[src/rtl/tl_copy_engine_pkg.sv]
// ----------------------------------------------------------------------------
// tl_copy_engine_pkg
// Shared TileLink-UL definitions for the copy engine and its interface:
//   - A/D channel opcode encodings (Get, PutFullData, AccessAck, AccessAckData)
//   - tilelink_a : request channel driven by the initiator
//   - tilelink_d : response channel driven by the responder
//   - small helpers for idle A-channel value and word alignment
// ----------------------------------------------------------------------------
package tl_copy_engine_pkg;

    // A-channel and D-channel opcodes share encodings, so keep them distinct by name.
    localparam logic [2:0] TL_PUT_FULL_DATA   = 3'd0;
    localparam logic [2:0] TL_GET             = 3'd4;
    localparam logic [2:0] TL_ACCESS_ACK      = 3'd0;
    localparam logic [2:0] TL_ACCESS_ACK_DATA = 3'd1;

    localparam logic [2:0] TL_SIZE_WORD = 3'd2;   // log2(4 bytes)
    localparam logic [3:0] TL_MASK_WORD = 4'hF;

    // a_ready travels with the request: it tells the responder we always take D beats.
    typedef struct packed {
        logic        a_valid;
        logic [2:0]  a_opcode;
        logic [2:0]  a_param;
        logic [2:0]  a_size;
        logic [7:0]  a_source;
        logic [31:0] a_address;
        logic [3:0]  a_mask;
        logic [31:0] a_data;
        logic        a_ready;
    } tilelink_a;

    // d_ready travels with the response: it tells the initiator an A beat is taken.
    typedef struct packed {
        logic        d_valid;
        logic [2:0]  d_opcode;
        logic [31:0] d_data;
        logic        d_error;
        logic        d_ready;
    } tilelink_d;

    function automatic tilelink_a tla_idle();
        tilelink_a t;
        t         = '0;
        t.a_ready = 1'b1;
        return t;
    endfunction

    function automatic logic [31:0] word_align(input logic [31:0] addr);
        return addr & 32'hFFFF_FFFC;
    endfunction

endpackage

[src/rtl/tl_copy_engine_if.sv]
// ----------------------------------------------------------------------------
// tl_copy_engine_if
// One TileLink-UL A/D port pair.
//   bus_tla  : request channel  (master drives, slave observes)
//   tick_tld : response channel (slave drives, master observes)
// ----------------------------------------------------------------------------
interface tl_copy_engine_if;
    import tl_copy_engine_pkg::*;

    tilelink_a bus_tla;
    tilelink_d tick_tld;

    modport master (output bus_tla, input  tick_tld);
    modport slave  (input  bus_tla, output tick_tld);
endinterface

[src/rtl/tl_copy_engine.sv]
// ----------------------------------------------------------------------------
// tl_copy_engine
// TileLink-UL initiator that copies len 32-bit words from src_addr to
// dst_addr, one Get followed by one PutFullData per word, with a single
// request outstanding. Stops on a D-channel error or a response timeout.
// Ports:
//   clock, reset_n        : clock and synchronous active-low reset
//   start                 : begin a copy (only looked at in IDLE)
//   src_addr, dst_addr    : byte addresses of first words; bits [1:0] ignored
//   len                   : word count, 0 legal
//   busy, done, error     : status (done one-cycle pulse, error sticky)
//   tl (master)           : bus_tla request out, tick_tld response in
// Parameter:
//   timeout_cycles        : max wait for d_valid after an A beat; 0 = never
// ----------------------------------------------------------------------------
module tl_copy_engine
    import tl_copy_engine_pkg::*;
#(
    parameter int unsigned timeout_cycles = 255
) (
    input  logic              clock,
    input  logic              reset_n,
    input  logic              start,
    input  logic [31:0]       src_addr,
    input  logic [31:0]       dst_addr,
    input  logic [15:0]       len,
    output logic              busy,
    output logic              done,
    output logic              error,
    tl_copy_engine_if.master  tl
);

    localparam int unsigned WAIT_W = (timeout_cycles == 0) ? 1 : $clog2(timeout_cycles + 1);
    // Counter value at which one more silent cycle means the wait has expired.
    localparam logic [WAIT_W-1:0] WAIT_LAST =
        WAIT_W'((timeout_cycles == 0) ? 0 : timeout_cycles - 1);

    typedef enum logic [2:0] {
        ST_IDLE, ST_RD_REQ, ST_RD_WAIT, ST_WR_REQ, ST_WR_WAIT, ST_DONE, ST_ERR
    } state_e;

    state_e            r_state, w_next_state;
    logic [31:0]       r_src, w_src;
    logic [31:0]       r_dst, w_dst;
    logic [15:0]       r_remaining, w_remaining;
    logic [31:0]       r_data, w_data;
    logic [WAIT_W-1:0] r_wait_cnt, w_wait_cnt;
    logic              r_busy, w_busy;
    logic              r_done, w_done;
    logic              r_error, w_error;
    tilelink_a         r_tla, w_tla;

    logic              w_d_ok;
    logic              w_d_err;
    logic              w_timeout;

    assign w_d_ok    = tl.tick_tld.d_valid & ~tl.tick_tld.d_error;
    assign w_d_err   = tl.tick_tld.d_valid &  tl.tick_tld.d_error;
    assign w_timeout = (timeout_cycles != 0) && (r_wait_cnt == WAIT_LAST);

    // Next state, next datapath values and next registered outputs.
    always_comb begin
        // NOTE: every variable gets a default before the case so no path can infer a latch.
        w_next_state = r_state;
        w_src        = r_src;
        w_dst        = r_dst;
        w_remaining  = r_remaining;
        w_data       = r_data;
        w_wait_cnt   = r_wait_cnt;
        w_error      = r_error;

        unique case (r_state)
            ST_IDLE: begin
                if (start) begin
                    w_error = 1'b0;
                    if (len != 16'd0) begin
                        w_next_state = ST_RD_REQ;
                        w_src        = word_align(src_addr);
                        w_dst        = word_align(dst_addr);
                        w_remaining  = len;
                    end else begin
                        w_next_state = ST_DONE;
                    end
                end
            end
            ST_RD_REQ: begin
                if (tl.tick_tld.d_ready) begin
                    w_next_state = ST_RD_WAIT;
                    w_wait_cnt   = '0;
                end
            end
            ST_RD_WAIT: begin
                if (w_d_err) begin
                    w_next_state = ST_ERR;
                end else if (w_d_ok && tl.tick_tld.d_opcode == TL_ACCESS_ACK_DATA) begin
                    w_next_state = ST_WR_REQ;
                    w_data       = tl.tick_tld.d_data;
                end else if (w_timeout) begin
                    w_next_state = ST_ERR;
                end else begin
                    w_wait_cnt = r_wait_cnt + 1'b1;
                end
            end
            ST_WR_REQ: begin
                if (tl.tick_tld.d_ready) begin
                    w_next_state = ST_WR_WAIT;
                    w_wait_cnt   = '0;
                end
            end
            ST_WR_WAIT: begin
                if (w_d_err) begin
                    w_next_state = ST_ERR;
                end else if (w_d_ok) begin
                    // Address arithmetic wraps modulo 2^32 by construction.
                    w_src        = r_src + 32'd4;
                    w_dst        = r_dst + 32'd4;
                    w_remaining  = r_remaining - 16'd1;
                    w_next_state = (r_remaining == 16'd1) ? ST_DONE : ST_RD_REQ;
                end else if (w_timeout) begin
                    w_next_state = ST_ERR;
                end else begin
                    w_wait_cnt = r_wait_cnt + 1'b1;
                end
            end
            ST_DONE: w_next_state = ST_IDLE;
            ST_ERR:  w_next_state = ST_IDLE;
            default: w_next_state = ST_IDLE;
        endcase

        if (w_next_state == ST_ERR) begin
            w_error = 1'b1;
        end

        // Outputs are decoded from the next state so they leave a register.
        w_busy = (w_next_state == ST_RD_REQ) || (w_next_state == ST_RD_WAIT) ||
                 (w_next_state == ST_WR_REQ) || (w_next_state == ST_WR_WAIT);
        w_done = (w_next_state == ST_DONE);

        w_tla = tla_idle();
        if (w_next_state == ST_RD_REQ) begin
            w_tla.a_valid   = 1'b1;
            w_tla.a_opcode  = TL_GET;
            w_tla.a_size    = TL_SIZE_WORD;
            w_tla.a_mask    = TL_MASK_WORD;
            w_tla.a_address = w_src;
        end else if (w_next_state == ST_WR_REQ) begin
            w_tla.a_valid   = 1'b1;
            w_tla.a_opcode  = TL_PUT_FULL_DATA;
            w_tla.a_size    = TL_SIZE_WORD;
            w_tla.a_mask    = TL_MASK_WORD;
            w_tla.a_address = w_dst;
            w_tla.a_data    = w_data;
        end
    end

    // NOTE: sequential state uses non-blocking assignments so all registers update together.
    always_ff @(posedge clock) begin
        if (!reset_n) begin
            // NOTE: every register here is reset; there is no memory array whose reset would be costly.
            r_state     <= ST_IDLE;
            r_src       <= '0;
            r_dst       <= '0;
            r_remaining <= '0;
            r_data      <= '0;
            r_wait_cnt  <= '0;
            r_busy      <= 1'b0;
            r_done      <= 1'b0;
            r_error     <= 1'b0;
            r_tla       <= tla_idle();
        end else begin
            r_state     <= w_next_state;
            r_src       <= w_src;
            r_dst       <= w_dst;
            r_remaining <= w_remaining;
            r_data      <= w_data;
            r_wait_cnt  <= w_wait_cnt;
            r_busy      <= w_busy;
            r_done      <= w_done;
            r_error     <= w_error;
            r_tla       <= w_tla;
        end
    end

    assign busy       = r_busy;
    assign done       = r_done;
    assign error      = r_error;
    assign tl.bus_tla = r_tla;

endmodule

[src/flat_wrapper.sv]
// flat-port wrapper written by rule: the top's interface ports become plain ports
module tl_copy_engine_flat import tl_copy_engine_pkg::*;
#(
    parameter int unsigned timeout_cycles = 255
)
  (clock, reset_n, start, src_addr, dst_addr, len, busy, done, error, tl_bus_tla, tl_tick_tld);
  tl_copy_engine_if tl_i ();
  input  logic clock;
  input  logic reset_n;
  input  logic start;
  input  logic [31:0] src_addr;
  input  logic [31:0] dst_addr;
  input  logic [15:0] len;
  output logic busy;
  output logic done;
  output logic error;
  output wire logic [$bits(tl_i.bus_tla)-1:0] tl_bus_tla;
  input wire logic [$bits(tl_i.tick_tld)-1:0] tl_tick_tld;
  assign tl_bus_tla = tl_i.bus_tla;
  assign tl_i.tick_tld = tl_tick_tld;
  tl_copy_engine #(.timeout_cycles(timeout_cycles)) u_core (.clock(clock), .reset_n(reset_n), .start(start), .src_addr(src_addr), .dst_addr(dst_addr), .len(len), .busy(busy), .done(done), .error(error), .tl(tl_i));
endmodule
[config.mk]
export PLATFORM = asap7
export DESIGN_NAME = tl_copy_engine_flat
export DESIGN_NICKNAME = d
export VERILOG_FILES = /design/src/rtl/tl_copy_engine_pkg.sv /design/src/rtl/tl_copy_engine_if.sv /design/src/rtl/tl_copy_engine.sv /design/src/flat_wrapper.sv
export SDC_FILE = /design/constraint.sdc
export NUM_CORES = 1
export LEC_CHECK = 0
export ABC_AREA = 1
export BUFFER_PORTS_ARGS = -buffer_cell BUFx2_ASAP7_75t_R
export CORE_ASPECT_RATIO = 0.7
export CORE_UTILIZATION = 40
export CORNER = WC
export CTS_CLUSTER_DIAMETER = 25
export DETAILED_ROUTE_END_ITERATION = 7
export GPL_ROUTABILITY_DRIVEN = 0
export GPL_TIMING_DRIVEN = 0
export PLACE_DENSITY = 0.73
export SETUP_SLACK_MARGIN = 40.0
export SLEW_MARGIN = 10
export SYNTH_ARGS = -nofsm -noshare
export SYNTH_HDL_FRONTEND = slang
export SYNTH_SLANG_ARGS = --single-unit
[constraint.sdc]
# times in ps, capacitances in fF
create_clock -name clock -period 521 [get_ports clock]
set_input_delay 0 -clock clock [delete_from_list [all_inputs] [get_ports clock]]
set_output_delay 0 -clock clock [all_outputs]
set_load 0.5 [all_outputs]
==> results of run 1 <==
## final timing paths
kind                                        start                    end  slack, ps  cells past startpoint
worst min-delay path                       len[7]  u_core.r_remaining[7]          2                      6
worst max register to register  u_core.r_state[1]  u_core.tl.bus_tla[21]         16                     11
worst min register to register    u_core.r_dst[1]        u_core.r_dst[1]         89                      2
worst max-delay path            u_core.r_state[1]  u_core.tl.bus_tla[21]         16                     11
## placed cells by master (no fill, tap or decap), types with 8 or more instances in the layout
cell	Yosys	layout
AOI21x1	101	101
AOI22x1	20	20
NOR3x1	17	16
NAND2x2	2	18
BUFx16f	0	16
XOR2x2	11	11
NAND2x1	215	199
BUFx2	66	548
AND3x1	41	40
NOR2x1	235	231
NAND3x1	22	19
AND2x2	87	84
BUFx3	14	21
OAI22x1	8	8
OAI21x1	80	80
AO21x1	61	61
OA21x2	78	78
TIELOx1	1	15
BUFx6f	4	22
INVx1	200	196
DFFHQNx1	192	191
## flip-flops by register name, indices dropped and copies added, names as in the netlist, 3 cells and up
signal and count:
u_core.tl.bus_tla 66, u_core.r_wait_cnt 8, u_core.r_src 32, u_core.r_remaining 16, u_core.r_state 3, u_core.r_data 32
u_core.r_dst 32
## worst max-delay path, delay by kind of cell (launching register included)
family / cells / cell delay (ps)
XOR/XNOR: 1 / 51
AND/OR/NAND/NOR: 3 / 101
flip-flops: 1 / 87
buffers and inverters: 5 / 173
AO/OA/AOI/OAI: 2 / 78
## stage by stage
step | std cells | utilization | setup TNS (ps) | setup slack, ps | area, um^2
after floorplan | 1519 | - | 0 | 35.9 | 175
after global placement | 1836 | 0.448 | -3029 | -53.4 | 193
after detailed placement | 1836 | 0.448 | -3547 | -57.5 | 193
after CTS | 2172 | 0.529 | 0 | 21.4 | 228
after global routing | 2195 | 0.537 | 0 | 3.02 | 231
final | 2195 | 0.537 | 0 | 15.6 | 231
## cells by family after synthesis
| group | count (synthesis) | share of synthesized area |
|---|---|---|
| AND/OR/NAND/NOR | 643 | 0.343 |
| AO/OA/AOI/OAI | 360 | 0.230 |
| buffers and inverters | 295 | 0.0930 |
| flip-flops | 192 | 0.321 |
| XOR/XNOR | 13 | 0.0120 |
| other | 2 | 0.000502 |
## layer usage
| layer | part of all wire | global-route usage | up-vias |
|---|---|---|---|
| M7 | 0 | 0 | - |
| M6 | 0 | 0 | 0 |
| M5 | 0.044 | 0.0330 | 2 |
| M4 | 0.13 | 0.0347 | 236 |
| M3 | 0.45 | 0.214 | 1043 |
| M2 | 0.38 | 0.271 | 7948 |
| M1 | - | - | 5817 |
## cell type report
type                       instances  area [um^2]  area share
inverter                         208         9.43      0.0409
clock buffer                      25         8.12      0.0352
sequential                       192         56.0       0.243
timing repair buffer             517         38.7       0.168
buffer                            87         8.66      0.0375
tap                              128         3.73      0.0162
tie                               16        0.700     0.00303
clock inverter                     6         1.56     0.00676
multi-input combinational       1016          104       0.450
## power by group
part | switching (W) | internal (W) | leakage [nW]
Sequential | 0.0000190 | 0.000372 | 501
Combinational | 0.000135 | 0.000118 | 2260
Clock | 0.000153 | 0.000274 | 191
Total | 0.000306 | 0.000763 | 2960
## what timing repair did
action | in CTS | in global routing
pin swaps | 30 | 21
setup buffers | 42 | 12
setup endpoints to repair | 177 | 116
gates resized for setup | 75 | 33
hold buffers | 254 | 9
endpoints found under the hold margin | 178 | 9
gates cloned | 9 | 2
==> flow_summary.toml, run 1 <==
[sta]
worstMarginPinSlew_ps = 145
rsz0062_at_grt = "yes"
slew_headroom = 0.547
hold_ws_ps = 1.88
finalMaxSlewViolations = 0
fmax_mhz = 1980
setup_violations = 0
final_hold_viol_count = 0
period_needed_ps = 505
fin_skew_ps = 12.5
period_share = 0.970

[die]
fp.dieArea_um2 = 525
io-pin-count = 211
die_h_um = 19.5
floorplan.rows = 64
initial_core_util = 0.405
die_w_um = 26.9
core-area_um2 = 430

[synthesis]
ys_types = 35
synth.largest_area_cell = "DFFHQNx1"
synth_ff_type = "DFFHQNx1"
synth_area_leaders = "DFFHQNx1, NOR2x1, NAND2x1, AOI21x1, OAI21x1"
synth_common_cells = "NOR2x1, NAND2x1, INVx1"
ys_ff_latch = 192
synth-async-reset-ratio = 0
synth_most_common_cell = "NOR2x1"
yosysSeqAreaShare = 0.321
syn_area_um2 = 174
syn_inst = 1505
yosys_warnings = 1
yosysTopAreaCellShare = 0.321
synth.avg_cell_area_um2 = 0.116

[drt]
drc_errors = 0
first_pass_iters = 4
drt_iter0_drc = 249
drt-m2-wl_mm = 1.89
wl_m3_mm = 2.27
routed-wl-m4_um = 629
drtAntennaViolNets = 0
via_per_inst = 6.85
drt_wl_total_mm = 5.01
dr_total_vias = 15000
wl_per_cell_um = 2.28

[critical_path]
crit_required_ps = 626
critPathMaxFanout = 7
cp_slowest_stage_delay_ps = 87
cp_cell_sequence = "BUFx3 -> BUFx2 -> XNOR2x2 -> AO21x1 -> AOI21x1 -> INVx2 -> NAND2x1 -> INVx3 -> NAND2x2 -> BUFx6f -> NOR2x1"
worstSetupStartpointType = "register"
arrival_ps = 610
crit_path_end_kind = "register"
cp_slowest_cell = "DFFHQNx1"
crit_type = "register to register"

[placement]
hpwl_mm = 3.67
numPortBuffers = 189

[clock_tree]
cts_tree = "done"
clk_pin_slew_ps = 22
cts_buffers = 17
cts_root_buf = "BUFx8"
htreeDepth = 4
clkSinkCount = 192
clockBufferDepth = 2
clk_latency_ps = 120

[layout]
drive_above_1_share = 0.417
nets = 2176
n_fill_cell = 2100
area_growth_pct = 32.4
antennaDiodeCount = 0

[power]
p_per_area_nw_per_um2 = 4650
ir_drop_v = 0.00293
p_leak_nw = 2960
finalPower_w = 0.00107

[min_path]
worstHoldPathType = "input port to register"

[grt]
grt_pass1_wl_mm = 7.40
grt_max_degree = 18
grt_pass1_vias = 14100
overflow = 0
grtUsageTotal = 0.113

[run]
max-cap-violations = 0

[outcome]
status = "finished, final reports clean"
(Power assumes the default switching activity.)
==> run 2, diff against run 1 <==
CELL_PAD_IN_SITES_DETAIL_PLACEMENT = 1   (was not set)
CELL_PAD_IN_SITES_GLOBAL_PLACEMENT = 1   (was not set)
CORE_MARGIN = 2   (was not set)
PLACE_DENSITY = 0.87   (was 0.73)
==> run 2 against run 1 <==
  * Clock skew grew 1.0 ps
  * First-iteration DRC count fell by 1.6%
  * Maximum frequency down 2.6%
  * Via count increased by 4.2%
  * Critical path type unchanged
  * Largest power group is now sequential cells
==> flow_summary.toml, run 2 (synthesis results as in run 1) <==
[drt]
dr_total_vias = 15700
drt_wl_total_mm = 6.23
wl_per_cell_um = 2.85
drc_errors = 0
first_pass_iters = 4
via_per_inst = 7.17
drt_iter0_drc = 245
drtAntennaViolNets = 0

[placement]
hpwl_mm = 4.13
dp.cells = 1836
numPortBuffers = 189
placed_area_um2 = 193

[clock_tree]
htreeDepth = 4
clockBufferDepth = 2
clk_latency_ps = 121
cts_tree = "done"
clk_pin_slew_ps = 24
clkSinkCount = 192
cts_root_buf = "BUFx8"
cts_buffers = 17

[sta]
worstMarginPinSlew_ps = 157
final_hold_viol_count = 0
finalMaxSlewViolations = 0
fin_skew_ps = 13.5
fin_tns_setup_ps = 0
setup_violations = 0
period_share = 0.996
rsz0062_at_grt = "yes"
fmax_mhz = 1930
period_needed_ps = 519
slew_headroom = 0.510

[critical_path]
crit_path_end_kind = "register"
path_depth = 10
worstSetupStartpointType = "register"
crit_type = "register to register"
arrival_ps = 607
cp_cell_sequence = "NOR2x1 -> NAND2x1 -> NOR2x1 -> NAND2x1 -> NOR2x1 -> NAND2x1 -> NAND2x1 -> NAND2x1 -> NAND2x1 -> AOI21x1"
rr_worst_depth = 10
cp_common_cell = "NAND2x1"
crit_buf_inv = 0
cp_slowest_cell = "DFFHQNx1"
cp_slowest_stage_delay_ps = 115
crit_required_ps = 610
cpLargestDelayFamily = "simple AND/OR/NAND/NOR gates"
critPathMaxFanout = 5

[outcome]
status = "finished, final reports clean"

[layout]
instances_no_fill = 2186
nets = 2166
final_common_cell = "BUFx2"
drive_above_1_share = 0.424
most-common-layout-cells = "BUFx2, NOR2x1, NAND2x1"
fin_area_um2 = 231
area_growth_pct = 32.3
largest_reg_flops = 66
antennaDiodeCount = 0

[die]
die_w_um = 28.9
floorplan.rows = 64
die_h_um = 21.5
initial_core_util = 0.405
core-area_um2 = 430
fp.dieArea_um2 = 621
io-pin-count = 211

[run]
max-cap-violations = 0

[grt]
grt_pass1_vias = 14800
overflow = 0
grtUsageTotal = 0.112
grt_max_degree = 18
grt_pass1_wl_mm = 8.57

[power]
ir_drop_v = 0.00336
p_per_area_nw_per_um2 = 4460
p_leak_nw = 2960

[min_path]
worstHoldPathType = "input port to register"
whs_path_depth = 6
## run 2: changes by cell type in the layout (fill, tap and decap cells not counted), sizes merged
cell | previous run | this run
BUF | 629 | 616
INV | 210 | 214
## run 2: routing by layer
metal  global-route usage  up-vias  wire length (um)
M4                 0.0359      241               797
M1                      -     5798                 -
M7                      0        -                 0
M6                      0        0                 2
M5                 0.0268        6               266
M2                  0.253     8495              2150
M3                  0.226     1131              3010
## run 2: final timing paths
kind                        start                    end  slack, ps
hold reg to reg   u_core.r_dst[1]        u_core.r_dst[1]         89
hold / removal       src_addr[20]       u_core.r_src[20]          1
setup reg to reg  u_core.r_src[8]  u_core.tl.bus_tla[56]          2
setup / recovery  u_core.r_src[8]  u_core.tl.bus_tla[56]          2
## run 2: area by class of cell
cell class,instances,area [um^2]
fill,3137,200
tie,16,0.700
inverter,208,9.48
buffer,87,8.59
sequential,192,56.0
timing repair buffer,507,38.7
tap,128,3.73
multi-input combinational,1016,105
clock inverter,10,1.90
clock buffer,22,6.40
## run 2: what timing repair did
action                     in CTS  in global routing
hold buffers                  247                  2
setup endpoints to repair     180                142
pin swaps                      39                 31
gates resized for setup        77                 59
gates cloned                    8                  0
hold endpoints to repair      179                  2
setup buffers                  42                 19
## run 2: stage by stage
stage                     utilization  total power (W)  setup WS, ps  hold WS [ps]
after CTS                       0.525          0.00101          27.7       0.00328
final                           0.536          0.00103          2.34         0.983
after detailed placement        0.448         0.000599         -60.6          44.8
after floorplan                     -         0.000549          35.9          12.0
after global placement          0.448         0.000595         -50.7          44.0
after global routing            0.536          0.00105         -9.33         0.179
## run 2: power breakdown
group	switching [W]	leakage [nW]	internal, W
Combinational	0.000142	2300	0.000117
Clock	0.000157	157	0.000217
Sequential	0.0000203	502	0.000372
Total	0.000320	2960	0.000706
## run 2: worst min-delay path, cell delays in order
cell and delay, ps:
BUFx2 23, BUFx2 27, BUFx2 28, AOI22x1 14, NAND2x1 17, AND2x2 31
==> run 3, diff against run 2 <==
CORE_ASPECT_RATIO = 2   (was 0.7)
CTS_BUF_LIST = BUFx16f_ASAP7_75t_R   (was not set)
==> run 3 against run 2 <==
  * Clock-buffer cell count down 4
  * Die area grew 1.2%
  * First-iteration DRC count is 53% lower
  * Sequential share of layout area grew 0.53 points
  * Utilization fell by 0.92 points
  * Combinational power shrank 5%
==> flow_summary.toml, run 3 (synthesis results as in run 1) <==
[critical_path]
arrival_ps = 599
reg2reg_slack_ps = 0.06
cp_cell_sequence = "BUFx6f -> NAND3x2 -> INVx2 -> AO21x1 -> AOI21x1 -> INVx2 -> NAND2x2 -> INVx3 -> BUFx6f -> BUFx12f -> NAND2x2 -> NAND2x1"
crit_type = "register to register"
crit_buf_inv = 6
cpLargestDelayFamily = "buffers and inverters"
crit_required_ps = 599
r2r-end = "u_core.tl.bus_tla[45]"
cp_slowest_cell = "DFFHQNx1"
crit_path_end_kind = "register"
rr_worst_depth = 12
worstSetupStartpointType = "register"
path_depth = 12
worstReg2RegStart = "u_core.r_state[0]"
cp_slowest_stage_delay_ps = 109
critPathMaxFanout = 10

[outcome]
status = "finished, final reports clean"

[placement]
placed_area_um2 = 195
numPortBuffers = 189
dp.cells = 1924
hpwl_mm = 4.39

[grt]
grt_pass1_wl_mm = 8.35
overflow = 0
grt_pass1_vias = 14400
grt_max_degree = 20
grtUsageTotal = 0.110

[layout]
most-common-layout-cells = "BUFx2, NOR2x1, INVx1"
largest_reg_flops = 66
instances_no_fill = 2154
multi_input_area_um2 = 106
area_growth_pct = 29.4
final_common_cell = "BUFx2"
fin_area_um2 = 226
nets = 2046
antennaDiodeCount = 0
n_fill_cell = 3100
regArea_um2 = 56.0
drive_above_1_share = 0.394

[clock_tree]
cts_root_buf = "BUFx16f"
htreeDepth = 4
cts_tree = "done"
clk_pin_slew_ps = 22
clkSinkCount = 192
clockBufferDepth = 2
clk_latency_ps = 95
cts_buffers = 17

[min_path]
whs_path_depth = 5
worstHoldPathType = "input port to register"
min_from = "src_addr[16]"
min_to = "u_core.r_src[16]"

[sta]
finalMaxSlewViolations = 0
slew_headroom = 0.549
fin_skew_ps = 15.7
fin_tns_setup_ps = 0
final_hold_viol_count = 0
period_share = 1.00
rsz0062_at_grt = "yes"
setup_violations = 0
period_needed_ps = 521
worstMarginPinSlew_ps = 144
fmax_mhz = 1920

[drt]
first_pass_iters = 6
via_per_inst = 6.77
dr_total_vias = 14600
wl_per_cell_um = 2.73
routed-wl-m4_um = 510
drt-m2-wl_mm = 1.71
drtAntennaViolNets = 0
drt_iter0_drc = 115
drc_errors = 0
wl_m3_mm = 3.32
drt_wl_total_mm = 5.89

[die]
floorplan.rows = 108
io-pin-count = 211
initial_core_util = 0.407
fp.dieArea_um2 = 629
die_w_um = 18.8
die_h_um = 33.5
core-area_um2 = 428

[power]
p_per_area_nw_per_um2 = 4480
p_leak_nw = 2830
ir_drop_v = 0.00361

[run]
max-cap-violations = 0
==> run 3: cell count changes in the layout (fill, tap and decap cells not counted), sizes merged <==
cell | previous run | this run
BUF | 616 | 492
CKINVDC | 4 | 8
==> run 3: how the worst max path moves through the flow <==
| stage | to | start | slack [ps] |
|---|---|---|---|
| after floorplan | u_core.r_wait_cnt[4] | u_core.r_state[2] | 36 |
| after global placement | u_core.r_remaining[13] | u_core.r_state[2] | -50 |
| after detailed placement | u_core.tl.bus_tla[13] | u_core.r_state[2] | -56 |
| after CTS | u_core.tl.bus_tla[59] | u_core.r_state[2] | 22 |
| after global routing | u_core.tl.bus_tla[49] | u_core.r_state[0] | -6 |
| final | u_core.tl.bus_tla[45] | u_core.r_state[0] | 0.06 |
==> run 3: cell type report <==
cell class              count  area share
multi-input cells        1016       0.468
flip-flops and latches    192       0.248
repair buffers            387       0.132
inverters                 208      0.0421
plain buffers              87      0.0388
well taps                 216      0.0279
clock buffers              18      0.0256
clock inverters            14      0.0142
tie cells                  16     0.00310
==> run 3: what timing repair did <==
item	in CTS	in global routing
setup endpoints to repair	187	140
setup buffers	40	15
gates cloned	8	2
endpoints found under the hold margin	146	4
gates resized for setup	97	59
pin swaps	34	40
hold buffers	129	4
==> run 3: worst reg2reg max path, delay by kind of cell, from the launching register on <==
| family | cells | stage delay (ps) |
|---|---|---|
| buffers and inverters | 6 | 201 |
| and+or+nand+nor | 4 | 111 |
| AOI/OAI and AO/OA | 2 | 90 |
| DFF | 1 | 109 |
==> run 3: report_power, final <==
part / total, W / internal (W) / leakage [nW] / switching [W]
clock network: 0.000368 / 0.000202 / 157 / 0.000166
registers: 0.000392 / 0.000372 / 501 / 0.0000194
logic: 0.000250 / 0.000109 / 2180 / 0.000138
total: 0.00101 / 0.000683 / 2830 / 0.000324
==> run 3: routing by layer <==
layer  vias to the layer above  part of all wire  track usage
M4                         201             0.087       0.0299
M3                         843              0.56        0.267
M5                           4             0.056       0.0420
M2                        7965              0.29        0.183
M7                           -            0.0029      0.00159
M6                           4                 0            0
M1                        5559                 -            -
==> run 3: through the flow <==
stage / util / hold WS [ps] / setup slack, ps / total power, W
2_1_floorplan: - / 12.0 / 35.9 / 0.000549
4_1_cts: 0.517 / 0.0102 / 21.6 / 0.000996
6_report: 0.527 / 1.04 / 0.0631 / 0.00101
5_1_grt: 0.527 / 0.0366 / -6.37 / 0.00103
3_5_place_dp: 0.456 / 44.3 / -56.2 / 0.000599
3_3_place_gp: 0.456 / 43.2 / -49.6 / 0.000596
